===== config.mk =====
export PLATFORM = ihp-sg13g2
export DESIGN_NAME = ttt_game_ctrl
export DESIGN_NICKNAME = d
export VERILOG_FILES = /design/src/rtl/ttt_game_ctrl.sv
export SDC_FILE = /design/constraint.sdc
export NUM_CORES = 1
export LEC_CHECK = 0
export BUFFER_PORTS_ARGS = -buffer_cell sg13g2_buf_2
export CORE_MARGIN = 24
export CORE_UTILIZATION = 50
export CTS_CLUSTER_DIAMETER = 50
export DETAILED_ROUTE_END_ITERATION = 8
export HOLD_SLACK_MARGIN = 0.05
export PLACE_DENSITY = 0.8
export SKIP_CTS_REPAIR_TIMING = 1
export SLEW_MARGIN = 40
export SYNTH_ARGS = -nofsm -noshare
export SYNTH_HDL_FRONTEND = slang
export SYNTH_SLANG_ARGS = --single-unit
export TNS_END_PERCENT = 100

===== constraint.sdc =====
create_clock -name clk -period 1.25 [get_ports clk]
set_input_delay 0.125 -clock clk [delete_from_list [all_inputs] [get_ports clk]]
set_output_delay 0.125 -clock clk [all_outputs]
set_load 0.05 [all_outputs]

===== src/rtl/ttt_game_ctrl.sv =====
// Tic-tac-toe turn controller: validates move requests, strobes the addressed
// board cell, then evaluates the readback for a win or a draw.
module ttt_game_ctrl (
    input  logic        clk,
    input  logic        reset,
    input  logic        move_valid,
    input  logic [3:0]  move_cell,
    input  logic [17:0] cell_state,
    output logic        select,
    output logic        currentPlayer,
    output logic [3:0]  currentCell,
    output logic        move_ack,
    output logic        move_err,
    output logic [1:0]  winner,
    output logic        draw,
    output logic        game_over,
    output logic [3:0]  turn_count,
    output logic [1:0]  dbg_state
);

    typedef enum logic [1:0] {
        IDLE  = 2'd0,
        ISSUE = 2'd1,
        CHECK = 2'd2,
        DONE  = 2'd3
    } state_t;

    localparam logic [1:0] MARK_X = 2'b01;
    localparam logic [1:0] MARK_O = 2'b10;

    state_t      state_q, state_d;
    logic        select_q, select_d;
    logic        player_q, player_d;
    logic [3:0]  cell_q, cell_d;
    logic        ack_q, ack_d;
    logic        err_q, err_d;
    logic [1:0]  winner_q, winner_d;
    logic        draw_q, draw_d;
    logic        over_q, over_d;
    logic [3:0]  count_q, count_d;

    logic [1:0]  target_field;
    logic        cell_legal;
    logic        x_line;
    logic        o_line;

    // True when any row, column or diagonal holds three copies of mark m.
    function automatic logic has_line(input logic [17:0] b, input logic [1:0] m);
        logic [8:0] hit;
        for (int i = 0; i < 9; i++) begin
            hit[i] = (b[2*i +: 2] == m);
        end
        return (hit[0] & hit[1] & hit[2]) | (hit[3] & hit[4] & hit[5]) |
               (hit[6] & hit[7] & hit[8]) | (hit[0] & hit[3] & hit[6]) |
               (hit[1] & hit[4] & hit[7]) | (hit[2] & hit[5] & hit[8]) |
               (hit[0] & hit[4] & hit[8]) | (hit[2] & hit[4] & hit[6]);
    endfunction

    // Out-of-range indices read as 11 so they are rejected like an occupied cell.
    always_comb begin
        target_field = 2'b11;
        for (int i = 0; i < 9; i++) begin
            if (move_cell == 4'(i)) begin
                target_field = cell_state[2*i +: 2];
            end
        end
    end

    assign cell_legal = (move_cell <= 4'd8) && (target_field == 2'b00);
    assign x_line     = has_line(cell_state, MARK_X);
    assign o_line     = has_line(cell_state, MARK_O);

    // Handshake: move_valid/move_cell are sampled only in IDLE; a legal request
    // is answered by move_ack two cycles later, an illegal one by move_err on the
    // next cycle; requests seen in ISSUE, CHECK or DONE are dropped silently.
    always_comb begin
        state_d  = state_q;
        select_d = 1'b0;
        ack_d    = 1'b0;
        err_d    = 1'b0;
        player_d = player_q;
        cell_d   = cell_q;
        winner_d = winner_q;
        draw_d   = draw_q;
        over_d   = over_q;
        count_d  = count_q;
        unique case (state_q)
            IDLE: begin
                if (move_valid) begin
                    if (cell_legal) begin
                        cell_d   = move_cell;
                        select_d = 1'b1;
                        state_d  = ISSUE;
                    end else begin
                        err_d = 1'b1;
                    end
                end
            end
            ISSUE: begin
                count_d = count_q + 4'd1;
                ack_d   = 1'b1;
                state_d = CHECK;
            end
            CHECK: begin
                if (x_line) begin
                    winner_d = MARK_X;
                    over_d   = 1'b1;
                    state_d  = DONE;
                end else if (o_line) begin
                    winner_d = MARK_O;
                    over_d   = 1'b1;
                    state_d  = DONE;
                end else if (count_q == 4'd9) begin
                    draw_d  = 1'b1;
                    over_d  = 1'b1;
                    state_d = DONE;
                end else begin
                    player_d = ~player_q;
                    state_d  = IDLE;
                end
            end
            DONE: begin
                state_d = DONE;
            end
            default: begin
                state_d = IDLE;
            end
        endcase
    end

    always_ff @(posedge clk or negedge reset) begin
        if (!reset) begin
            state_q  <= IDLE;
            select_q <= 1'b0;
            player_q <= 1'b0;
            cell_q   <= 4'd0;
            ack_q    <= 1'b0;
            err_q    <= 1'b0;
            winner_q <= 2'b00;
            draw_q   <= 1'b0;
            over_q   <= 1'b0;
            count_q  <= 4'd0;
        end else begin
            state_q  <= state_d;
            select_q <= select_d;
            player_q <= player_d;
            cell_q   <= cell_d;
            ack_q    <= ack_d;
            err_q    <= err_d;
            winner_q <= winner_d;
            draw_q   <= draw_d;
            over_q   <= over_d;
            count_q  <= count_d;
        end
    end

    assign select        = select_q;
    assign currentPlayer = player_q;
    assign currentCell   = cell_q;
    assign move_ack      = ack_q;
    assign move_err      = err_q;
    assign winner        = winner_q;
    assign draw          = draw_q;
    assign game_over     = over_q;
    assign turn_count    = count_q;
    assign dbg_state     = state_q;

endmodule

==> results of run 1 <==
worst paths after layout:
kind	start	endpoint	slack, ns	cells past startpoint
max	cell_state[10]	dbg_state[0]	0.23	7
min	reset	turn_count[3]	0.17	1
max reg2reg	dbg_state[0]	currentCell[1]	0.25	5
min reg2reg	winner[1]	winner[1]	0.30	2
max in group asynchronous	reset	select	0.78	2
min in group clk	move_cell[2]	currentCell[2]	0.17	3
power breakdown:
part / switching [mW] / internal [mW] / total, mW
Sequential: 0.0863 / 1.04 / 1.13
Combinational: 0.520 / 0.246 / 0.765
Clock: 0.128 / 0.0845 / 0.212
Total: 0.734 / 1.37 / 2.11
layer usage:
metal	wire length (um)	part of all wire [%]	up-vias	track usage (%)
Metal5	0	0	-	0
Metal2	2960	60	504	16.0
Metal4	98	2.0	0	0
Metal3	1910	38	28	8.07
Metal1	-	-	553	-
cell type report:
class | count | share of cell area, %
Clock buffer | 5 | 1.88
Clock inverter | 2 | 0.452
Inverter | 11 | 2.48
Multi-Input combinational cell | 95 | 41.6
Sequential cell | 18 | 36.6
Timing Repair Buffer | 46 | 17.0
logic make-up after synthesis:
group / share of synthesized area (%)
mux: 3.92
buf+inv: 3.08
simple gates: 29.1
xor+xnor: 3.74
compound gates: 14.7
flops: 45.4
through the flow:
stage / cells / hold slack [ns] / area, um2 / setup WS [ns]
after global placement: 170 / 0.272 / 2350 / 0.116
after global routing: 177 / 0.159 / 2410 / 0.133
final: 177 / 0.166 / 2410 / 0.227
after floorplan: 124 / 0.222 / 1940 / 0.228
after CTS: 177 / 0.161 / 2410 / 0.252
after detailed placement: 170 / 0.274 / 2350 / 0.0796
cell usage after synthesis:
library cell	n
a21o_1	8
a21oi_1	3
a221oi_1	2
a22oi_1	6
dfrbpq_1	18
inv_1	11
mux4_1	2
nand2_1	9
nand2b_1	3
nand3_1	6
nand4_1	5
nor2_1	5
nor2b_1	23
nor2b_2	2
nor3_1	1
nor4_1	2
o21ai_1	7
or2_1	4
or3_1	1
or4_1	1
xnor2_1	4
xor2_1	1
state kept, by name, summed over array words and instances (netlist names):
register	cells
move_err	1
turn_count	4
select	1
dbg_state	2
winner	2
move_ack	1
currentCell	4
draw	1
game_over	1
currentPlayer	1
==> results by group, run 1 <==
Die
  – N_taps: 0
  – Ports: 43
  – Initial core utilization: 55.3%
  – Chip Height: 110 um
  – DIE AREA: roughly 12000 um2
  – Core ar.: about 3500 um2
  – Chip Width: 110 um
  – Row Count: 15

Clocking
  – CTS clk-pin slew, worst paths: 0.07 ns
  – CTS tree: built
  – H-tree depth: 2
  – Maximum buffer depth of the clock tree: 2
  – CTS buffer count: 5
  – Root Buffer: buf_2
  – CTS Sinks: 18
  – Worst-Skew Late Latency: 0.19 ns

STA
  – Period utilisation layout: roughly four fifths
  – Slew headroom: a little under 90%
  – Setup TNS: 0 ns
  – Final hold viol count: 0
  – Highest clock rate: between 0.9 and 1 GHz
  – Fin crit period: 1.02 ns
  – Transition time of the tightest slew-check pin: 0.327 ns
  – Max-fanout violation count: 0
  – Final Setup Violations: 0
  – Fin. max-slew vios: 0
  – Clk_skew: 0.0152 ns
  – RSZ-0062 raised after global routing: no

Status
  – Status: complete, no violations

Critical path
  – Max stage delay cell, worst path: a221oi_1
  – CP Cell Sequence: buf_2, nor2b_1, a22oi_1, nand2_1, a221oi_1, nand4_1, a21o_1
  – CP startpoint kind: input port
  – Delay-heaviest family, CP: compound AO/OA/AOI/OAI gates
  – Crit path largest cell delay: 0.31 ns
  – Buf+Inv Stages, Crit Path: 1
  – Required @ worst endpoint: 1.34 ns
  – Worst Setup End Kind: flop
  – Crit path max fanout: 5
  – Crit Path Category: input port to flop
  – Crit path arrival time: roughly 1.1 ns

Yosys
  – Synth Area per Inst: roughly 16 um2
  – Ys Warns: 1
  – Synthesized netlist cell count: ~120
  – Syn Std Cell Area: 1940 um2
  – FF+latch count, synth: 18
  – Cell taking the most area after synthesis: dfrbpq_1
  – Top cell type's share of synthesized area: 45.4%
  – Library cells used by synthesis: 22
  – Post-Syn Nets: between 100 and 150
  – Sequential element share of the synthesized area: between 40 and 50%
  – Largest cells by area after synthesis: dfrbpq_1 45%, nor2b_1 11%, a21o_1 5.2%

Place
  – Gpl congestion: 0.504
  – HPWL Detailed: 4230 um
  – Buffers on Ports: 42

Layout
  – ANT cells: 0
  – Fin util: 68.6%
  – Nets: 202
  – Fillcell total: 186
  – Reg area: 882 um2
  – Most common cell after layout, fill and taps aside: buf_2
  – Multi-input logic area: 1000 um2
  – Synth-to-Final Area Change: 24.0%
  – Most frequent cells in the layout: 47 x buf_2, 23 x nor2b_1, 18 x dfrbpq_1
  – Share of layout cells above drive strength 1: 27.7%

Drt
  – First-pass DRT Iterations: 4
  – Routed vias/inst: ~6.1
  – Final antenna-violating net count: 0
  – Wire length per cell: ~28 um
  – Residual DRC count: 0
  – DRT iter0 DRCs: 104
  – Final WL: 4970 um
  – Vias: 1085

Global route
  – Tot GR Track Use: 5.77%
  – Pin count of the biggest net entering global routing: 9
  – Initial antenna violation count: 0
  – First-pass GRT wire length: 7630 um
  – Total grt overflow: 0
  – Vias in the first global route: 1122

Pwr
  – Worst IR Drop VDD: 5.00 mV
  – P per Cell Area: 874 nW/um2
  – Leakage: roughly 80 nW
  – Power Total: 2.11 mW

Min path
  – Min-delay worst type: input port to asynchronous set/reset pin

Flow run
  – Max-Cap Viols: 0
No activity file was read; power rests on OpenSTA's default activity.
==> run 2: changes to the inputs <==
--- a/config.mk
+++ b/config.mk
@@ -5,13 +5,14 @@
 export SDC_FILE = /design/constraint.sdc
 export NUM_CORES = 1
 export LEC_CHECK = 0
+export ABC_AREA = 1
 export BUFFER_PORTS_ARGS = -buffer_cell sg13g2_buf_2
 export CORE_MARGIN = 24
 export CORE_UTILIZATION = 50
 export CTS_CLUSTER_DIAMETER = 50
 export DETAILED_ROUTE_END_ITERATION = 8
 export HOLD_SLACK_MARGIN = 0.05
-export PLACE_DENSITY = 0.8
+export PLACE_DENSITY = 0.79
 export SKIP_CTS_REPAIR_TIMING = 1
 export SLEW_MARGIN = 40
 export SYNTH_ARGS = -nofsm -noshare
==> constraint.sdc (replaced) <==
create_clock -name clk -period 0.95 [get_ports clk]
set_input_delay 0.095 -clock clk [delete_from_list [all_inputs] [get_ports clk]]
set_output_delay 0.095 -clock clk [all_outputs]
set_load 0.05 [all_outputs]
==> results by group, run 2 <==
Drt
  – First-pass DRT Iterations: 4 (unchanged)
  – Final WL: 5820 um (+17%)
  – Metal4 wire len: 347 um (+250%)
  – Routed Metal2 length: 3090 um (+4.5%)
  – Routed vias/inst: 5.58 (-8.9%)
  – Vias: 1468 (+35%)
  – Residual DRC count: 0 (unchanged)
  – DRT iter0 DRCs: 113 (+8.7%)
  – Routed wl Metal3: 2380 um (+25%)
  – Final antenna-violating net count: 0 (unchanged)
  – Wire length per cell: 22.1 um (-21%)

Pwr
  – Leakage: 73.0 nW (-8.9%)
  – Worst IR Drop VDD: 8.68 mV (+74%)
  – Power Total: 3.15 mW (+50%)
  – P per Cell Area: 1020 nW/um2 (+17%)

STA
  – Transition time of the tightest slew-check pin: 0.220 ns (-0.107 ns)
  – Slew headroom: 91.2% (+4.3 points)
  – Final hold viol count: 0 (unchanged)
  – Highest clock rate: 0.941 GHz
  – Clk_skew: 0.00532 ns (-0.00992 ns)
  – Max-fanout violation count: 0 (unchanged)
  – Period utilisation layout: 112%
  – Fin crit period: 1.06 ns
  – Final worst slack: -0.113 ns (-0.340 ns)
  – Fin. max-slew vios: 0 (unchanged)
  – RSZ-0062 raised after global routing: yes
  – Setup TNS: -0.577 ns (-0.577 ns)
  – Worst Hold Slack: 0.0680 ns (-0.0980 ns)
  – Final Setup Violations: 7 (+7)

Die
  – Core ar.: 3950 um2 (+12%)
  – Chip Width: 114 um (+2.9%)
  – Row Count: 16 (+1)
  – Initial core utilization: 54.4% (-0.94 points)
  – N_taps: 0 (unchanged)
  – Ports: 43 (unchanged)
  – DIE AREA: 12900 um2 (+5.9%)
  – Chip Height: 114 um (+2.9%)

Yosys
  – Synthesized netlist cell count: 168 (+35%)
  – Top-count cell post-synth: inv_1
  – Largest cells by area after synthesis: dfrbpq_1 41%, nand2_1 8.8%, nand3_1 7.2%
  – Top FF cell, synth: dfrbpq_1
  – FF+latch count, synth: 18 (unchanged)
  – Synth Area per Inst: 12.8 um2 (-18%)
  – Library cells used by synthesis: 21 (-4.5%)
  – Sequential element share of the synthesized area: 41.0% (-4.3 points)
  – Cell taking the most area after synthesis: dfrbpq_1
  – Post-Syn Nets: 193 (+30%)
  – Commonest cells in the netlist: 28 x inv_1, 26 x nand2_1, 18 x dfrbpq_1, 18 x nor2_1, 17 x nand3_1
  – Syn Std Cell Area: 2150 um2 (+11%)
  – Ys Warns: 1 (unchanged)
  – Top cell type's share of synthesized area: 41.0% (-4.3 points)

Layout
  – Share of layout cells above drive strength 1: 33.5% (+5.8 points)
  – Most common cell after layout, fill and taps aside: buf_2
  – Most frequent cells in the layout: 46 x buf_2, 43 x buf_1, 29 x inv_1
  – Fin util: 78.1% (+9.4 points)
  – Fin area: 3080 um2 (+28%)
  – Synth-to-Final Area Change: 43.5%
  – Reg area: 884 um2 (+0.21%)
  – Multi-input logic area: 1200 um2 (+20%)
  – ANT cells: 0 (unchanged)
  – Fillcell total: 190 (+2.2%)
  – Nets: 287 (+42%)

Status
  – Status: finished, violations left
  – Failing checks: negative setup slack

Flow run
  – Max-Cap Viols: 0 (unchanged)

Place
  – Buffers on Ports: 42 (unchanged)
  – Gpl congestion: 0.485 (-3.8%)
  – HPWL Detailed: 4570 um (+7.9%)
  – Placed cell area: 2830 um2 (+20%)

Clocking
  – Maximum buffer depth of the clock tree: 2 (unchanged)
  – Worst-Skew Late Latency: 0.20 ns (about the same)
  – CTS tree: built
  – CTS clk-pin slew, worst paths: 0.06 ns (about the same)
  – Root Buffer: buf_2
  – CTS buffer count: 5 (unchanged)
  – H-tree depth: 2 (unchanged)
  – CTS Sinks: 18 (unchanged)

Global route
  – Vias in the first global route: 1398 (+25%)
  – Total grt overflow: 0 (unchanged)
  – First-pass GRT wire length: 8350 um (+9.4%)
  – Initial antenna violation count: 0 (unchanged)
  – Tot GR Track Use: 5.92% (+0.15 points)
  – Pin count of the biggest net entering global routing: 9 (unchanged)

Critical path
  – Required @ worst endpoint: 1.03 ns (-0.31 ns)
  – CP startpoint kind: input port
  – Crit path arrival time: 1.14 ns (+0.03 ns)
  – Crit path max fanout: 6 (+1)
  – Worst Setup End Kind: flop
  – Crit Path Category: input port to flop

Min path
  – Min-delay worst type: input port to flop
[run 2: cell count changes after synthesis, moves of 11 or more]
| cell | delta |
|---|---|
| inv_1 | +17 |
| nand3_1 | +11 |
| nand2_1 | +17 |
| nor2_1 | +13 |
| nor2b_1 | -18 |
| nand2_2 | +11 |
[run 2: worst paths after layout]
| kind | to | start | cells past startpoint | slack [ns] |
|---|---|---|---|---|
| max | currentCell[0] | move_cell[0] | 14 | -0.11 |
| min | dbg_state[0] | move_valid | 3 | 0.07 |
| max reg2reg | currentCell[3] | dbg_state[1] | 5 | 0.07 |
| min reg2reg | draw | draw | 2 | 0.30 |
| max in group asynchronous | draw | reset | 2 | 0.59 |
| min in group asynchronous | dbg_state[0] | reset | 1 | 0.12 |
[run 2: worst max-delay path: stages]
cell      delay [ns]
buf_4           0.07
nor2_2          0.08
nor2b_2         0.16
nand3b_1        0.13
nand2_2         0.06
nand2_2         0.05
nand2_2         0.04
nand2_2         0.06
nand2_2         0.05
nand2_2         0.05
nand2_2         0.07
buf_1           0.08
nand3_1         0.09
nand2_1         0.06
[run 2: per-stage QoR]
step	worst slack, ns	cells
after floorplan	-0.0446	168
after global placement	-0.163	251
after detailed placement	-0.281	251
after CTS	-0.0725	259
after global routing	-0.179	263
final	-0.113	263
[run 2: cells by family after synthesis]
family | count (synthesis) | synth area share (%)
DFF | 18 | 41.0
xor gates and xnor gates | 4 | 2.70
AOI/OAI and AO/OA | 15 | 6.50
buffers and inverters | 28 | 7.09
and+or+nand+nor | 103 | 42.7
[run 2: layout make-up]
| type | count | share of cell area (%) |
|---|---|---|
| clock buffer | 6 | 1.71 |
| clock inverter | 2 | 0.353 |
| inverter | 28 | 5.00 |
| multi-input combinational | 122 | 38.8 |
| sequential | 18 | 28.7 |
| timing repair buffer | 87 | 25.4 |
[run 2: power breakdown]
group / switching, mW / internal (mW)
Combinational: 0.871 / 0.424
Sequential: 0.139 / 1.42
Clock: 0.182 / 0.123
[run 2: per-layer routing]
metal / track usage (%) / part of all wire (%) / up-vias
Metal3: 8.57 / 41 / 56
Metal5: 0 / 0 / -
Metal2: 16.0 / 53 / 669
Metal1: - / - / 743
Metal4: 0 / 6.0 / 0
==> run 3: changes to the inputs <==
--- a/config.mk
+++ b/config.mk
@@ -10,9 +10,11 @@
 export CORE_MARGIN = 24
 export CORE_UTILIZATION = 50
 export CTS_CLUSTER_DIAMETER = 50
+export CTS_CLUSTER_SIZE = 7
 export DETAILED_ROUTE_END_ITERATION = 8
 export HOLD_SLACK_MARGIN = 0.05
 export PLACE_DENSITY = 0.79
+export RECOVER_POWER = 25
 export SKIP_CTS_REPAIR_TIMING = 1
 export SLEW_MARGIN = 40
 export SYNTH_ARGS = -nofsm -noshare
==> results by group, run 3 (same netlist as run 2, synthesis figures left out) <==
STA
  – Clk_skew: 0.00468 ns (-0.000640 ns)
  – Max-fanout violation count: 0 (unchanged)
  – Final Setup Violations: 7 (unchanged)
  – Slew headroom: 91.0% (-0.17 points)
  – Fin crit period: 1.07 ns (+0.00299 ns)
  – Final hold viol count: 0 (unchanged)
  – Highest clock rate: 0.938 GHz (-0.28%)
  – Transition time of the tightest slew-check pin: 0.225 ns (+0.00436 ns)
  – Period utilisation layout: 112% (+0.31 points)
  – Final worst slack: -0.116 ns (-0.00299 ns)
  – Fin. max-slew vios: 0 (unchanged)
  – RSZ-0062 raised after global routing: yes

Critical path
  – CP startpoint kind: input port
  – Crit Path Category: input port to flop
  – Worst Setup End Kind: flop
  – Crit path max fanout: 6 (unchanged)
  – Crit path arrival time: 1.14 ns (about the same)
  – Required @ worst endpoint: 1.03 ns (about the same)

Place
  – Placed cell area: 2830 um2 (unchanged)
  – Gpl congestion: 0.485 (unchanged)
  – Buffers on Ports: 42 (unchanged)
  – HPWL Detailed: 4570 um (unchanged)

Die
  – DIE AREA: 12900 um2 (unchanged)
  – Chip Width: 114 um (unchanged)
  – Row Count: 16 (unchanged)
  – N_taps: 0 (unchanged)
  – Ports: 43 (unchanged)
  – Initial core utilization: 54.4% (unchanged)
  – Core ar.: 3950 um2 (unchanged)
  – Chip Height: 114 um (unchanged)

Drt
  – Residual DRC count: 0 (unchanged)
  – Max Used Layer: Metal4
  – Routed Metal2 length: 3070 um (-0.65%)
  – Final antenna-violating net count: 0 (unchanged)
  – Metal4 wire len: 355 um (+2.3%)
  – Routed vias/inst: 5.58 (unchanged)
  – Wire length per cell: 22.2 um (+0.12%)
  – Final WL: 5830 um (+0.12%)
  – Vias: 1468 (unchanged)
  – DRT iter0 DRCs: 106 (-6.2%)
  – Routed wl Metal3: 2400 um (+0.80%)
  – First-pass DRT Iterations: 4 (unchanged)

Global route
  – First-pass GRT wire length: 8350 um (unchanged)
  – Tot GR Track Use: 5.92% (unchanged)
  – Vias in the first global route: 1398 (unchanged)
  – Initial antenna violation count: 0 (unchanged)
  – Pin count of the biggest net entering global routing: 9 (unchanged)
  – Total grt overflow: 0 (unchanged)

Clocking
  – CTS tree: built
  – CTS clk-pin slew, worst paths: 0.06 ns (about the same)
  – Root Buffer: buf_2
  – H-tree depth: 2 (unchanged)
  – CTS buffer count: 5 (unchanged)
  – Worst-Skew Late Latency: 0.20 ns (about the same)
  – CTS Sinks: 18 (unchanged)
  – Maximum buffer depth of the clock tree: 2 (unchanged)

Flow run
  – Max-Cap Viols: 0 (unchanged)

Layout
  – ANT cells: 0 (unchanged)
  – Fin area: 3080 um2 (-0.12%)
  – Nets: 287 (unchanged)
  – Most frequent cells in the layout: 45 x buf_1, 44 x buf_2, 29 x inv_1
  – Share of layout cells above drive strength 1: 32.7% (-0.76 points)
  – Multi-input logic area: 1200 um2 (unchanged)
  – Fin util: 78.0% (-0.092 points)
  – Fillcell total: 192 (+1.1%)
  – Reg area: 884 um2 (unchanged)
  – Synth-to-Final Area Change: 43.3%
  – Most common cell after layout, fill and taps aside: buf_1

Pwr
  – Worst IR Drop VDD: 8.84 mV (+1.9%)
  – P per Cell Area: 1020 nW/um2 (+0.11%)
  – Power Total: 3.15 mW (about the same)
  – Leakage: 72.9 nW (-0.20%)

Status
  – Failing checks: negative setup slack
  – Status: finished, violations left

Min path
  – Min-delay worst type: input port to flop
-- run 3: power by group --
part	internal [mW]	total (mW)	switching [mW]
clock network	0.123	0.307	0.184
registers	1.42	1.55	0.140
logic	0.423	1.29	0.869
total	1.96	3.15	1.19
-- run 3: area by class of cell --
class	count	share of cell area, %
repair buffers	87	25.3
clock inverters	2	0.354
multi-input cells	122	38.9
clock buffers	6	1.71
inverters	28	5.01
flip-flops and latches	18	28.7
-- run 3: stage by stage --
step / worst slack, ns / TNS [ns] / hold slack [ns] / instances
2_1_floorplan: -0.0446 / -0.179 / 0.192 / 168
3_3_place_gp: -0.163 / -1.53 / 0.273 / 251
3_5_place_dp: -0.281 / -2.44 / 0.277 / 251
4_1_cts: -0.0725 / -0.291 / 0.0750 / 259
5_1_grt: -0.179 / -1.05 / 0.0534 / 263
6_report: -0.116 / -0.607 / 0.0674 / 263
-- run 3: final timing paths --
| kind | startpoint | to | slack, ns | cells after the start |
|---|---|---|---|---|
| max reg2reg | dbg_state[1] | currentCell[3] | 0.06 | 5 |
| max | move_cell[0] | currentCell[0] | -0.12 | 14 |
| min reg2reg | draw | draw | 0.30 | 2 |
| min | move_valid | dbg_state[0] | 0.07 | 3 |
| max in group asynchronous | reset | currentCell[3] | 0.47 | 2 |
| min in group asynchronous | reset | dbg_state[0] | 0.18 | 1 |
-- run 3: layer usage --
metal   vias to the layer above  global-route usage (%)
Metal1                      743                       -
Metal2                      665                    16.0
Metal3                       60                    8.57
Metal4                        0                       0
Metal5                        -                       0
-- run 3: worst max-delay path, cell delays in order --
cell and delay (ns):
buf_4 0.07, nor2_2 0.08, nor2b_2 0.16, nand3b_1 0.13, nand2_2 0.06, nand2_2 0.05, nand2_2 0.04, nand2_2 0.06
nand2_2 0.05, nand2_2 0.05, nand2_2 0.07, buf_1 0.09, nand3_1 0.09, nand2_1 0.06
